### src/rtl/maze_pkg.sv
// Shared maze definitions: direction encoding, FSM states and the single
// location-step function used by both the forward datapath and the backtracker.
package maze_pkg;

   typedef enum logic [1:0] {
      DIR_YM = 2'b00,
      DIR_XP = 2'b01,
      DIR_XM = 2'b10,
      DIR_YP = 2'b11
   } dir_t;

   typedef enum logic [1:0] {
      IDLE   = 2'b00,
      REPLAY = 2'b01,
      DONE   = 2'b10
   } state_t;

   // Axis select is dir[1]^dir[0] (1 = X); sign is dir[0] (1 = +1). Coordinates wrap mod 16.
   function automatic logic [7:0] step(input logic [7:0] loc, input logic [1:0] dir);
      logic [3:0] x;
      logic [3:0] y;
      x = loc[7:4];
      y = loc[3:0];
      if (dir[1] ^ dir[0]) begin
         x = dir[0] ? x + 4'd1 : x - 4'd1;
      end else begin
         y = dir[0] ? y + 4'd1 : y - 4'd1;
      end
      return {x, y};
   endfunction

   function automatic logic [1:0] inv_dir(input logic [1:0] dir);
      return ~dir;
   endfunction

endpackage

### src/rtl/maze_backtrack_dir_stack.sv
// LIFO of 2-bit move directions: synchronous write, combinational read of the top entry.
// Pop wins over push when both are requested; clr empties the stack.
module dir_stack #(
   parameter int DEPTH = 256,
   parameter int PTR_W = $clog2(DEPTH) + 1
) (
   input  logic             clk,
   input  logic             rst,
   input  logic             clr,
   input  logic             push_en,
   input  logic             pop_en,
   input  logic [1:0]       wdata,
   output logic [1:0]       top,
   output logic [PTR_W-1:0] sp,
   output logic             full,
   output logic             empty
);

   localparam int AW = (DEPTH > 1) ? $clog2(DEPTH) : 1;

   logic [1:0]       mem_q [DEPTH];
   logic [PTR_W-1:0] sp_q;
   logic [PTR_W-1:0] sp_d;
   logic [AW-1:0]    wr_idx;
   logic [AW-1:0]    rd_idx;
   logic             do_push;

   assign wr_idx  = sp_q[AW-1:0];
   assign rd_idx  = wr_idx - AW'(1);
   assign top     = mem_q[rd_idx];
   assign sp      = sp_q;
   assign full    = (sp_q == PTR_W'(DEPTH));
   assign empty   = (sp_q == '0);
   assign do_push = push_en && !pop_en && !clr && !full;

   always_comb begin
      sp_d = sp_q;
      if (clr) begin
         sp_d = '0;
      end else if (pop_en && !empty) begin
         sp_d = sp_q - PTR_W'(1);
      end else if (do_push) begin
         sp_d = sp_q + PTR_W'(1);
      end
   end

   always_ff @(posedge clk) begin
      if (rst) begin
         sp_q <= '0;
      end else begin
         sp_q <= sp_d;
      end
   end

   // Contents need no reset: only entries below sp are ever read.
   always_ff @(posedge clk) begin
      if (do_push) begin
         mem_q[wr_idx] <= wdata;
      end
   end

endmodule

### src/rtl/maze_backtrack.sv
// Move recorder / backtracker: logs forward moves on a LIFO and retraces them
// by stepping the location register in the inverse direction.
//
//   state  | meaning
//   IDLE   | accept ld / replay / pop / push (that priority)
//   REPLAY | pop one move per cycle until the stack is empty
//   DONE   | one-cycle tail that raises done, then back to IDLE
module maze_backtrack
   import maze_pkg::*;
#(
   parameter int DEPTH = 256
) (
   input  logic       clk,
   input  logic       rst,
   input  logic       ld,
   input  logic [7:0] loc_in,
   input  logic       push,
   input  logic [1:0] dir_in,
   input  logic       pop,
   input  logic       replay,
   output logic [7:0] loc_out,
   output logic [1:0] pop_dir,
   output logic       out_valid,
   output logic       empty,
   output logic       full,
   output logic       busy,
   output logic       done,
   output logic       overflow,
   output logic       underflow
);

   localparam int PTR_W = $clog2(DEPTH) + 1;

   state_t           state_q, state_d;
   logic [7:0]       loc_q, loc_d;
   logic [1:0]       pop_dir_q, pop_dir_d;
   logic             out_valid_q, out_valid_d;
   logic             done_q, done_d;
   logic             busy_q, busy_d;
   logic             overflow_q, overflow_d;
   logic             underflow_q, underflow_d;
   logic             clr, push_en, pop_en;
   logic [1:0]       top;
   logic [PTR_W-1:0] sp;

   dir_stack #(.DEPTH(DEPTH), .PTR_W(PTR_W)) u_stack (
      .clk     (clk),
      .rst     (rst),
      .clr     (clr),
      .push_en (push_en),
      .pop_en  (pop_en),
      .wdata   (dir_in),
      .top     (top),
      .sp      (sp),
      .full    (full),
      .empty   (empty)
   );

   always_comb begin
      state_d     = state_q;
      loc_d       = loc_q;
      pop_dir_d   = pop_dir_q;
      out_valid_d = 1'b0;
      done_d      = 1'b0;
      overflow_d  = overflow_q;
      underflow_d = underflow_q;
      clr         = 1'b0;
      push_en     = 1'b0;
      pop_en      = 1'b0;
      case (state_q)
         IDLE: begin
            if (ld) begin
               loc_d       = loc_in;
               clr         = 1'b1;
               overflow_d  = 1'b0;
               underflow_d = 1'b0;
            end else if (replay) begin
               state_d = empty ? DONE : REPLAY;
            end else if (pop) begin
               if (!empty) pop_en = 1'b1;
               else        underflow_d = 1'b1;
            end else if (push) begin
               if (!full) begin
                  push_en = 1'b1;
                  loc_d   = step(loc_q, dir_in);
               end else begin
                  overflow_d = 1'b1;
               end
            end
         end
         REPLAY: begin
            pop_en = 1'b1;
            if (sp == PTR_W'(1)) state_d = DONE;
         end
         DONE: begin
            done_d  = 1'b1;
            state_d = IDLE;
         end
         default: state_d = IDLE;
      endcase
      // Single-step pop and replay share the same undo path.
      if (pop_en) begin
         loc_d       = step(loc_q, inv_dir(top));
         pop_dir_d   = top;
         out_valid_d = 1'b1;
      end
      busy_d = (state_d == REPLAY);
   end

   always_ff @(posedge clk) begin
      if (rst) begin
         state_q     <= IDLE;
         loc_q       <= 8'h00;
         pop_dir_q   <= 2'b00;
         out_valid_q <= 1'b0;
         done_q      <= 1'b0;
         busy_q      <= 1'b0;
         overflow_q  <= 1'b0;
         underflow_q <= 1'b0;
      end else begin
         state_q     <= state_d;
         loc_q       <= loc_d;
         pop_dir_q   <= pop_dir_d;
         out_valid_q <= out_valid_d;
         done_q      <= done_d;
         busy_q      <= busy_d;
         overflow_q  <= overflow_d;
         underflow_q <= underflow_d;
      end
   end

   assign loc_out   = loc_q;
   assign pop_dir   = pop_dir_q;
   assign out_valid = out_valid_q;
   assign done      = done_q;
   assign busy      = busy_q;
   assign overflow  = overflow_q;
   assign underflow = underflow_q;

endmodule

### config.mk
export PLATFORM = asap7
export DESIGN_NAME = maze_backtrack
export DESIGN_NICKNAME = d
export VERILOG_FILES = /design/src/rtl/maze_pkg.sv /design/src/rtl/maze_backtrack_dir_stack.sv /design/src/rtl/maze_backtrack.sv
export SDC_FILE = /design/constraint.sdc
export NUM_CORES = 1
export LEC_CHECK = 0
export BUFFER_PORTS_ARGS = -buffer_cell BUFx3_ASAP7_75t_R
export CORE_MARGIN = 1
export CORE_UTILIZATION = 55
export CORNER = TC
export DETAILED_ROUTE_END_ITERATION = 10
export PLACE_DENSITY = 0.73
export SLEW_MARGIN = 10
export SYNTH_ARGS = -nofsm -noshare
export SYNTH_HDL_FRONTEND = slang
export SYNTH_SLANG_ARGS = --single-unit
### constraint.sdc
# times in ps, capacitances in fF
create_clock -name clk -period 990 [get_ports clk]
set_clock_uncertainty 15 [all_clocks]
set_input_delay 148.5 -clock clk [delete_from_list [all_inputs] [get_ports clk]]
set_output_delay 148.5 -clock clk [all_outputs]
set_load 1 [all_outputs]
==> results.yml, run 1 <==
status:
  status: "completed"
power:
  seq_power_share_pct: 52.5
  p_clk_share_pct: 39.4
  p_switching_mw: 0.303
  total_power_mw: 1.28
  power_density_nw_per_um2: 3140
  irDropWorstVdd_mv: 2.62
  swShare_pct: 23.8
  comb_power_share_pct: 8.1
  intPower_mw: 0.973
  power.leakage_nw: 424
clock_network:
  cts_tree: "done"
  cts_sinks: 537
  clkTransAtPathRegs_ps: 22
  numCtsBuffers: 30
  cts_setup_buffers: 0
  root_buffer: "BUFx8"
  clockBufferDepth: 3
  htreeDepth: 1
  cts_hold_buf: 0
  clk_latency_ps: 106
  post_cts_resized: 0
floorplanning:
  io_pins: 33
  start_util_pct: 55.4
  dieArea_um2: 834
  chipWidth_um: 28.9
  core_area_um2: 717
  die_h_um: 28.9
  placementRows: 99
min_path:
  hold-path-endpoint: "overflow"
  hold_class: "flip-flop to flip-flop"
  hold_depth: 1
  hp-start: "overflow"
finish:
  drive_above_1_share_pct: 36.9
  final_area_um2: 407
  diodes: 0
  final_nets: 2976
  syn_to_final_growth_pct: 2.39
  nFillCells: 3594
logic_synthesis:
  synth_ff_type: "DFFHQNx1"
  postSynthAreaPerCell_um2: 0.128
  synth_seq_cells: 537
  synth-seq-area-share_pct: 39.4
  syn_nets: 3120
  async_reset_ff_share_pct: 0
  synth_area_um2: 398
  synth_cells: 3104
  synth.distinct_cells: 30
  yosys_warnings: 1
place:
  dp_hpwl_mm: 5.38
  placed_area_um2: 393
  gp_congestion: 0.580
  io_buffers: 32
drt:
  first_iter_violations: 569
  dr_wl_m3_mm: 4.58
  wl_m2_mm: 3.48
  wl_per_cell_um: 2.83
  first_pass_iters: 4
  dr_wl_m4_um: 913
  drt_wl_total_mm: 9.15
  drc: 0
  routed_via_density: 8.53
  num_vias: 27583
  antenna_left: 0
global_routing:
  grt_start_max_net_pins: 146
  grt_pass1_vias: 24799
  track_usage_pct: 12.7
  overflow: 0
  grt_pass1_wl_mm: 13.6
sta:
  fmax_mhz: 1240
  period_minus_slack_ps: 807
  finalMaxSlewViolations: 0
  max-slew-margin-rel_pct: 2.57
  rsz0062_at_grt: "no"
  hold_violations: 0
  final.setup.tns_ps: 0
  setup_viol: 0
  finalCritPeriodShare_pct: 81.5
  worstMarginPinSlew_ps: 312
critical_path:
  reg2regPathDepth: 12
  reg2reg_slack_ps: 183
  crit_path_start_kind: "flip-flop"
  arrival_ps: 884
  slowest_delay_ps: 111
  setup.worst_path.end_class: "flip-flop"
  cp_common_cell: "OA211x2"
  r2r_end: "loc_out[5]"
  worstSetupPathType: "flip-flop to flip-flop"
  crit_chain: "BUFx6f -> NOR2x1 -> BUFx3 -> AO221x1 -> AOI211x1 -> AO221x1 -> OA211x2 -> AO32x1 -> XOR2x2 -> OA211x2 -> OA211x2 -> OA21x2"
  timing.rr.start: "u_stack.sp[0]"
  crit_fanout: 101
  slowest_stage: "DFFHQNx3"
  required_ps: 1067
run:
  maxCapViolations: 0
area by class of cell:
| cell class | count | area, µm² | area share [%] |
|---|---|---|---|
| clock inverters | 12 | 1.05 | 0.258 |
| well taps | 248 | 7.23 | 1.78 |
| repair buffers | 52 | 5.66 | 1.39 |
| inverters | 96 | 4.27 | 1.05 |
| flip-flops and latches | 537 | 157 | 38.5 |
| multi-input cells | 2243 | 220 | 54.0 |
| clock buffers | 44 | 12.2 | 3.01 |
logic make-up after synthesis:
family | count (synthesis) | share of synthesized area, %
xor gates and xnor gates | 29 | 1.17
DFF | 537 | 39.4
AOI/OAI and AO/OA | 885 | 24.3
buffers and inverters | 324 | 5.30
and+or+nand+nor | 1329 | 29.8
through the flow:
stage | worst slack, ps | instances | util, % | hold WS [ps]
finish | 183 | 3232 | 56.7 | 40.5
detailed placement | 258 | 3174 | 54.8 | 41.3
floorplan | 458 | 3104 | - | 36.7
global route | 218 | 3232 | 56.7 | 43.0
global placement | 266 | 3174 | 54.8 | 38.5
CTS | 256 | 3230 | 56.6 | 41.3
power by group through the flow:
stage / Clock, mW / Sequential, mW / Combinational [mW]
3_5_place_dp: 0 / 0.693 / 0.102
4_1_cts: 0.504 / 0.672 / 0.103
5_1_grt: 0.520 / 0.670 / 0.107
6_report: 0.503 / 0.671 / 0.104
3_3_place_gp: 0 / 0.693 / 0.101
2_1_floorplan: 0 / 0.690 / 0.0924
state kept, by name (all words and copies together), names as in the netlist:
register / cells
u_stack.mem_q: 512
u_stack.sp: 9
loc_out: 8
pop_dir: 2
state_q: 2
done: 1
out_valid: 1
overflow: 1
underflow: 1
placed cells by master, fill, tap and decap left out, types with 75 or more instances in the layout:
| cell | instances |
|---|---|
| AND2x2 | 126 |
| AND4x1 | 103 |
| OR2x2 | 243 |
| AO21x1 | 178 |
| NAND2x1 | 594 |
| AOI211x1 | 94 |
| OA211x2 | 75 |
| DFFHQNx1 | 534 |
| INVx1 | 94 |
| OA21x2 | 501 |
| AND3x1 | 107 |
metal layers:
layer / vias up / part of all wire (%) / global-route usage, %
M6: 0 / 0.044 / 0
M3: 1737 / 50 / 26.9
M4: 145 / 10 / 2.46
M2: 15405 / 38 / 30.5
M5: 3 / 1.8 / 1.54
M7: - / 0 / 0
M1: 10293 / - / -
synthesized netlist by cell type (5+ instances only):
library cell  count  area share [%]
AND4x1          103             2.6
DFFHQNx1        537              39
NOR2x1           55             1.2
OA21x2          501              13
AND2x2          126             2.8
OA211x2          75             2.2
AOI211x1         94             4.1
OR2x2           243             5.3
AO221x1           5            0.18
OAI21x1           7            0.21
OR3x1            63             1.4
BUFx2           222             4.1
NAND2x1         594              13
AND5x1            8            0.23
AOI21x1           6            0.18
AO21x1          178             3.9
INVx1            96             1.1
XNOR2x2          25             1.0
AND3x1          107             2.4
OR4x1            26            0.67
AO32x1            8            0.23
AO33x2           10            0.37
worst max-delay path: cells and delay by family, from the launching register on:
kind / cells / cell delay (ps)
compound gates: 8 / 341
xor+xnor: 1 / 53
buf+inv: 2 / 135
flops: 1 / 111
simple gates: 1 / 35
worst max-delay path by stage:
stage / from / endpoint / cells past startpoint
after floorplan: u_stack.sp[2] / loc_out[6] / 13
after global placement: u_stack.sp[0] / loc_out[6] / 12
after detailed placement: u_stack.sp[0] / loc_out[6] / 12
after CTS: u_stack.sp[0] / loc_out[5] / 12
after global routing: u_stack.sp[0] / loc_out[4] / 12
final: u_stack.sp[0] / loc_out[5] / 12
Power figures use the tool's default switching activity.
==> run 2, diff against run 1 <==
Settings changed: PLACE_DENSITY 0.73 to 0.76.
Clock period 990 ps to 685 ps, I/O delays scaled along.
==> results.yml, run 2 (synthesis results as in run 1) <==
sta:
  finalMaxSlewViolations: 0
  finalCritPeriodShare_pct: 89.2
  fmax_mhz: 1640
  layout_setup_ws_ps: 74.2
  period_minus_slack_ps: 611
  hold_violations: 0
  rsz0062_at_grt: "no"
  max-slew-margin-rel_pct: 5.45
  setup_viol: 0
  worstMarginPinSlew_ps: 303
  final.setup.tns_ps: 0
place:
  dp_hpwl_mm: 5.35
  numPlacedInstances: 3189
  io_buffers: 32
  gp_congestion: 0.580
  dp_slack_ps: 95.5
global_routing:
  track_usage_pct: 12.6
  grt_pass1_wl_mm: 13.5
  overflow: 0
  grt_pass1_vias: 25059
  grt_start_max_net_pins: 186
clock_network:
  post_cts_resized: 0
  numCtsBuffers: 28
  clockBufferDepth: 3
  cts_tree: "done"
  clkTransAtPathRegs_ps: 19
  htreeDepth: 1
  clk_latency_ps: 104
  cts_setup_buffers: 0
  root_buffer: "BUFx8"
  cts_sinks: 537
finish:
  largest_reg_flops: 512
  diodes: 0
  nFillCells: 3611
  regMostFlops: "u_stack.mem_q"
  syn_to_final_growth_pct: 2.17
  layout_commonest_cell: "NAND2x1"
  final_cell_mix: "594 x NAND2x1, 534 x DFFHQNx1, 501 x OA21x2"
  final_nets: 2988
  fin_cells: 3236
  drive_above_1_share_pct: 36.9
floorplanning:
  start_util_pct: 55.4
  dieArea_um2: 834
  io_pins: 33
  die_h_um: 28.9
  chipWidth_um: 28.9
  core_area_um2: 717
  placementRows: 99
power:
  irDropWorstVdd_mv: 3.65
  power.leakage_nw: 423
  power_density_nw_per_um2: 4390
  total_power_mw: 1.78
drt:
  first_iter_violations: 662
  first_pass_iters: 4
  wl_m2_mm: 3.36
  drt_wl_total_mm: 9.00
  wl_per_cell_um: 2.78
  dr_wl_m4_um: 994
  num_vias: 27591
  drc: 0
  routed_via_density: 8.53
  antenna_left: 0
  dr_wl_m3_mm: 4.48
critical_path:
  crit_fanout: 64
  crit_path_start_kind: "flip-flop"
  setup.worst_path.end_class: "flip-flop"
  arrival_ps: 679
  required_ps: 753
  slowest_delay_ps: 87
  crit_chain: "BUFx6f -> BUFx3 -> AND4x1 -> AOI211x1 -> AO21x1 -> AND5x1 -> OR3x1 -> AO32x1 -> XOR2x2 -> AO21x1 -> AND2x2 -> OA21x2"
  reg2reg_slack_ps: 74
  worstSetupPathType: "flip-flop to flip-flop"
  cp_common_cell: "AO21x1"
  slowest_stage: "DFFHQNx3"
min_path:
  hold_class: "input port to flip-flop"
status:
  status: "completed"
run:
  maxCapViolations: 0
[run 2: path summary, 6_finish.rpt]
check                startpoint  depth (start not counted)          to
setup reg to reg  u_stack.sp[0]                         12  loc_out[1]
setup / recovery  u_stack.sp[0]                         12  loc_out[1]
hold / removal        loc_in[4]                          3  loc_out[4]
hold reg to reg        overflow                          1    overflow
[run 2: where the power goes]
part / internal, mW / total, mW / switching [mW]
Combinational: 0.0719 / 0.151 / 0.0788
Sequential: 0.951 / 0.968 / 0.0175
Clock: 0.340 / 0.664 / 0.325
[run 2: per-layer routing]
| layer | part of all wire, % | track usage (%) | vias to the layer above |
|---|---|---|---|
| M1 | - | - | 10309 |
| M2 | 37 | 30.2 | 15326 |
| M3 | 50 | 26.5 | 1800 |
| M4 | 11 | 2.72 | 152 |
| M5 | 1.8 | 1.40 | 4 |
| M6 | 0.011 | 0 | 0 |
| M7 | 0 | 0 | - |
[run 2: what timing repair did]
item / CTS / global route
hold buffers: 1 / 0
setup endpoints to repair: 0 / 0
endpoints found under the hold margin: 1 / 0
[run 2: critical path: cells and delay by family, from the launching register on]
family / cells / cell delay, ps
flip-flops: 1 / 87
AO/OA/AOI/OAI: 5 / 156
buffers and inverters: 2 / 109
AND/OR/NAND/NOR: 4 / 144
XOR/XNOR: 1 / 39
[run 2: final cells by class]
class                   count  area [µm²]  area share (%)
well taps                 248        7.23            1.78
inverters                  96        4.27            1.05
clock buffers              38        10.8            2.66
multi-input cells        2243         220            54.1
clock inverters             8       0.656           0.162
flip-flops and latches    537         157            38.6
repair buffers             66        6.63            1.63
[run 2: metrics by stage]
step	hold WS [ps]	area [µm²]	utilization, %
floorplan	36.7	398	-
global placement	41.7	395	55.0
detailed placement	41.7	395	55.0
CTS	10.4	406	56.6
global route	12.4	406	56.6
finish	16.3	406	56.6
==> run 3, diff against run 2 <==
Settings changed: PLACE_DENSITY 0.76 to 0.73.
Clock period 685 ps to 708 ps, I/O delays scaled along.
==> results.yml, run 3 (synthesis results as in run 1) <==
sta:
  rsz0062_at_grt: "no"
  finalMaxSlewViolations: 0
  finalCritPeriodShare_pct: 88.3
  fmax_mhz: 1600
  max-slew-margin-rel_pct: 2.83
  setup_viol: 0
  final.setup.tns_ps: 0
  hold_violations: 0
  worstMarginPinSlew_ps: 311
  period_minus_slack_ps: 625
drt:
  wl_m2_mm: 3.43
  first_iter_violations: 527
  dr_wl_m4_um: 875
  routed_via_density: 8.49
  antenna_left: 0
  wl_per_cell_um: 2.82
  dr_wl_m3_mm: 4.64
  drt_wl_total_mm: 9.13
  drc: 0
  num_vias: 27495
  first_pass_iters: 4
min_path:
  hold-path-endpoint: "loc_out[4]"
  hp-start: "loc_in[4]"
  hold_depth: 3
  hold_class: "input port to flip-flop"
critical_path:
  cp_common_cell: "AND4x1"
  slowest_stage: "DFFHQNx3"
  required_ps: 779
  crit_fanout: 69
  slowest_delay_ps: 86
  setup.worst_path.end_class: "flip-flop"
  worstSetupPathType: "flip-flop to flip-flop"
  timing.rr.start: "u_stack.sp[1]"
  cp_num_buf_inv: 2
  crit_chain: "INVx4 -> BUFx10 -> AND4x1 -> AOI211x1 -> AND4x1 -> OR5x1 -> AO21x1 -> AO32x1 -> XOR2x2 -> OA211x2 -> AND4x1 -> OA31x2"
  r2r_end: "loc_out[6]"
  path_delay_family: "simple AND/OR/NAND/NOR gates"
  critical_path.startpoint: "u_stack.sp[1]"
  crit_path_start_kind: "flip-flop"
  reg2regPathDepth: 12
  arrival_ps: 696
  reg2reg_slack_ps: 83
status:
  status: "completed"
place:
  gp_congestion: 0.566
  placed_area_um2: 394
  io_buffers: 32
  dp_hpwl_mm: 5.33
finish:
  diodes: 0
  final_util_pct: 56.9
  regMostFlops: "u_stack.mem_q"
  nFillCells: 3625
  drive_above_1_share_pct: 37.0
  layout_commonest_cell: "NAND2x1"
  final_nets: 2983
  final_area_um2: 408
  final_cell_mix: "594 x NAND2x1, 534 x DFFHQNx1, 501 x OA21x2"
  syn_to_final_growth_pct: 2.74
  largest_reg_flops: 512
clock_network:
  cts_setup_buffers: 0
  clockBufferDepth: 3
  numCtsBuffers: 30
  root_buffer: "BUFx8"
  clkTransAtPathRegs_ps: 20
  cts_tree: "done"
  cts_sinks: 537
  clk_latency_ps: 105
  htreeDepth: 1
floorplanning:
  core_area_um2: 717
  placementRows: 99
  die_h_um: 28.9
  chipWidth_um: 28.9
  start_util_pct: 55.4
  dieArea_um2: 834
  io_pins: 33
global_routing:
  grt_pass1_wl_mm: 13.7
  grt_pass1_vias: 25228
  overflow: 0
  grt_start_max_net_pins: 160
  track_usage_pct: 12.7
power:
  total_power_mw: 1.82
  power.leakage_nw: 425
  power_density_nw_per_um2: 4450
  irDropWorstVdd_mv: 3.27
run:
  maxCapViolations: 0
run 3: cell type report:
| class | instances | area (µm²) | area share [%] |
|---|---|---|---|
| multi-input combinational | 2243 | 220 | 53.8 |
| sequential | 537 | 157 | 38.4 |
| clock buffer | 48 | 13.3 | 3.26 |
| tap | 248 | 7.23 | 1.77 |
| timing repair buffer | 59 | 6.02 | 1.47 |
| inverter | 96 | 4.27 | 1.05 |
| clock inverter | 8 | 1.02 | 0.250 |
run 3: power by group:
group,internal [mW],switching (mW)
registers,0.921,0.0170
clock network,0.404,0.330
logic,0.0692,0.0760
total,1.39,0.423
run 3: what timing repair did:
item / CTS / global route
gates resized for setup: 0 / 0
hold buffers: 0 / 1
hold endpoints to repair: 0 / 1
run 3: per-layer routing:
metal  share of wire (%)  vias to the layer above  track usage [%]
M2                    38                    15322             29.9
M7                     0                        -                0
M4                   9.6                      156             2.33
M5                   2.0                        2             1.64
M1                     -                    10307                -
M3                    51                     1708             27.6
M6                     0                        0                0
run 3: worst max path at each step:
stage / endpoint / slack [ps] / depth (start not counted)
3_3_place_gp: loc_out[6] / 121 / 12
6_report: loc_out[6] / 83 / 12
4_1_cts: loc_out[1] / 116 / 12
2_1_floorplan: loc_out[6] / 176 / 13
3_5_place_dp: loc_out[6] / 118 / 12
5_1_grt: loc_out[6] / 95 / 12
run 3: per-stage QoR:
| stage | setup WS, ps | hold slack (ps) | cells |
|---|---|---|---|
| final | 83.1 | 16.7 | 3239 |
| after global routing | 95.4 | 12.5 | 3239 |
| after CTS | 116 | 3.38 | 3238 |
| after detailed placement | 118 | 39.8 | 3182 |
| after global placement | 121 | 39.0 | 3182 |
| after floorplan | 176 | 36.7 | 3104 |
run 3: worst min-delay path, stage by stage:
cell	delay, ps
BUFx3	15
OAI21x1	12
AOI211x1	18
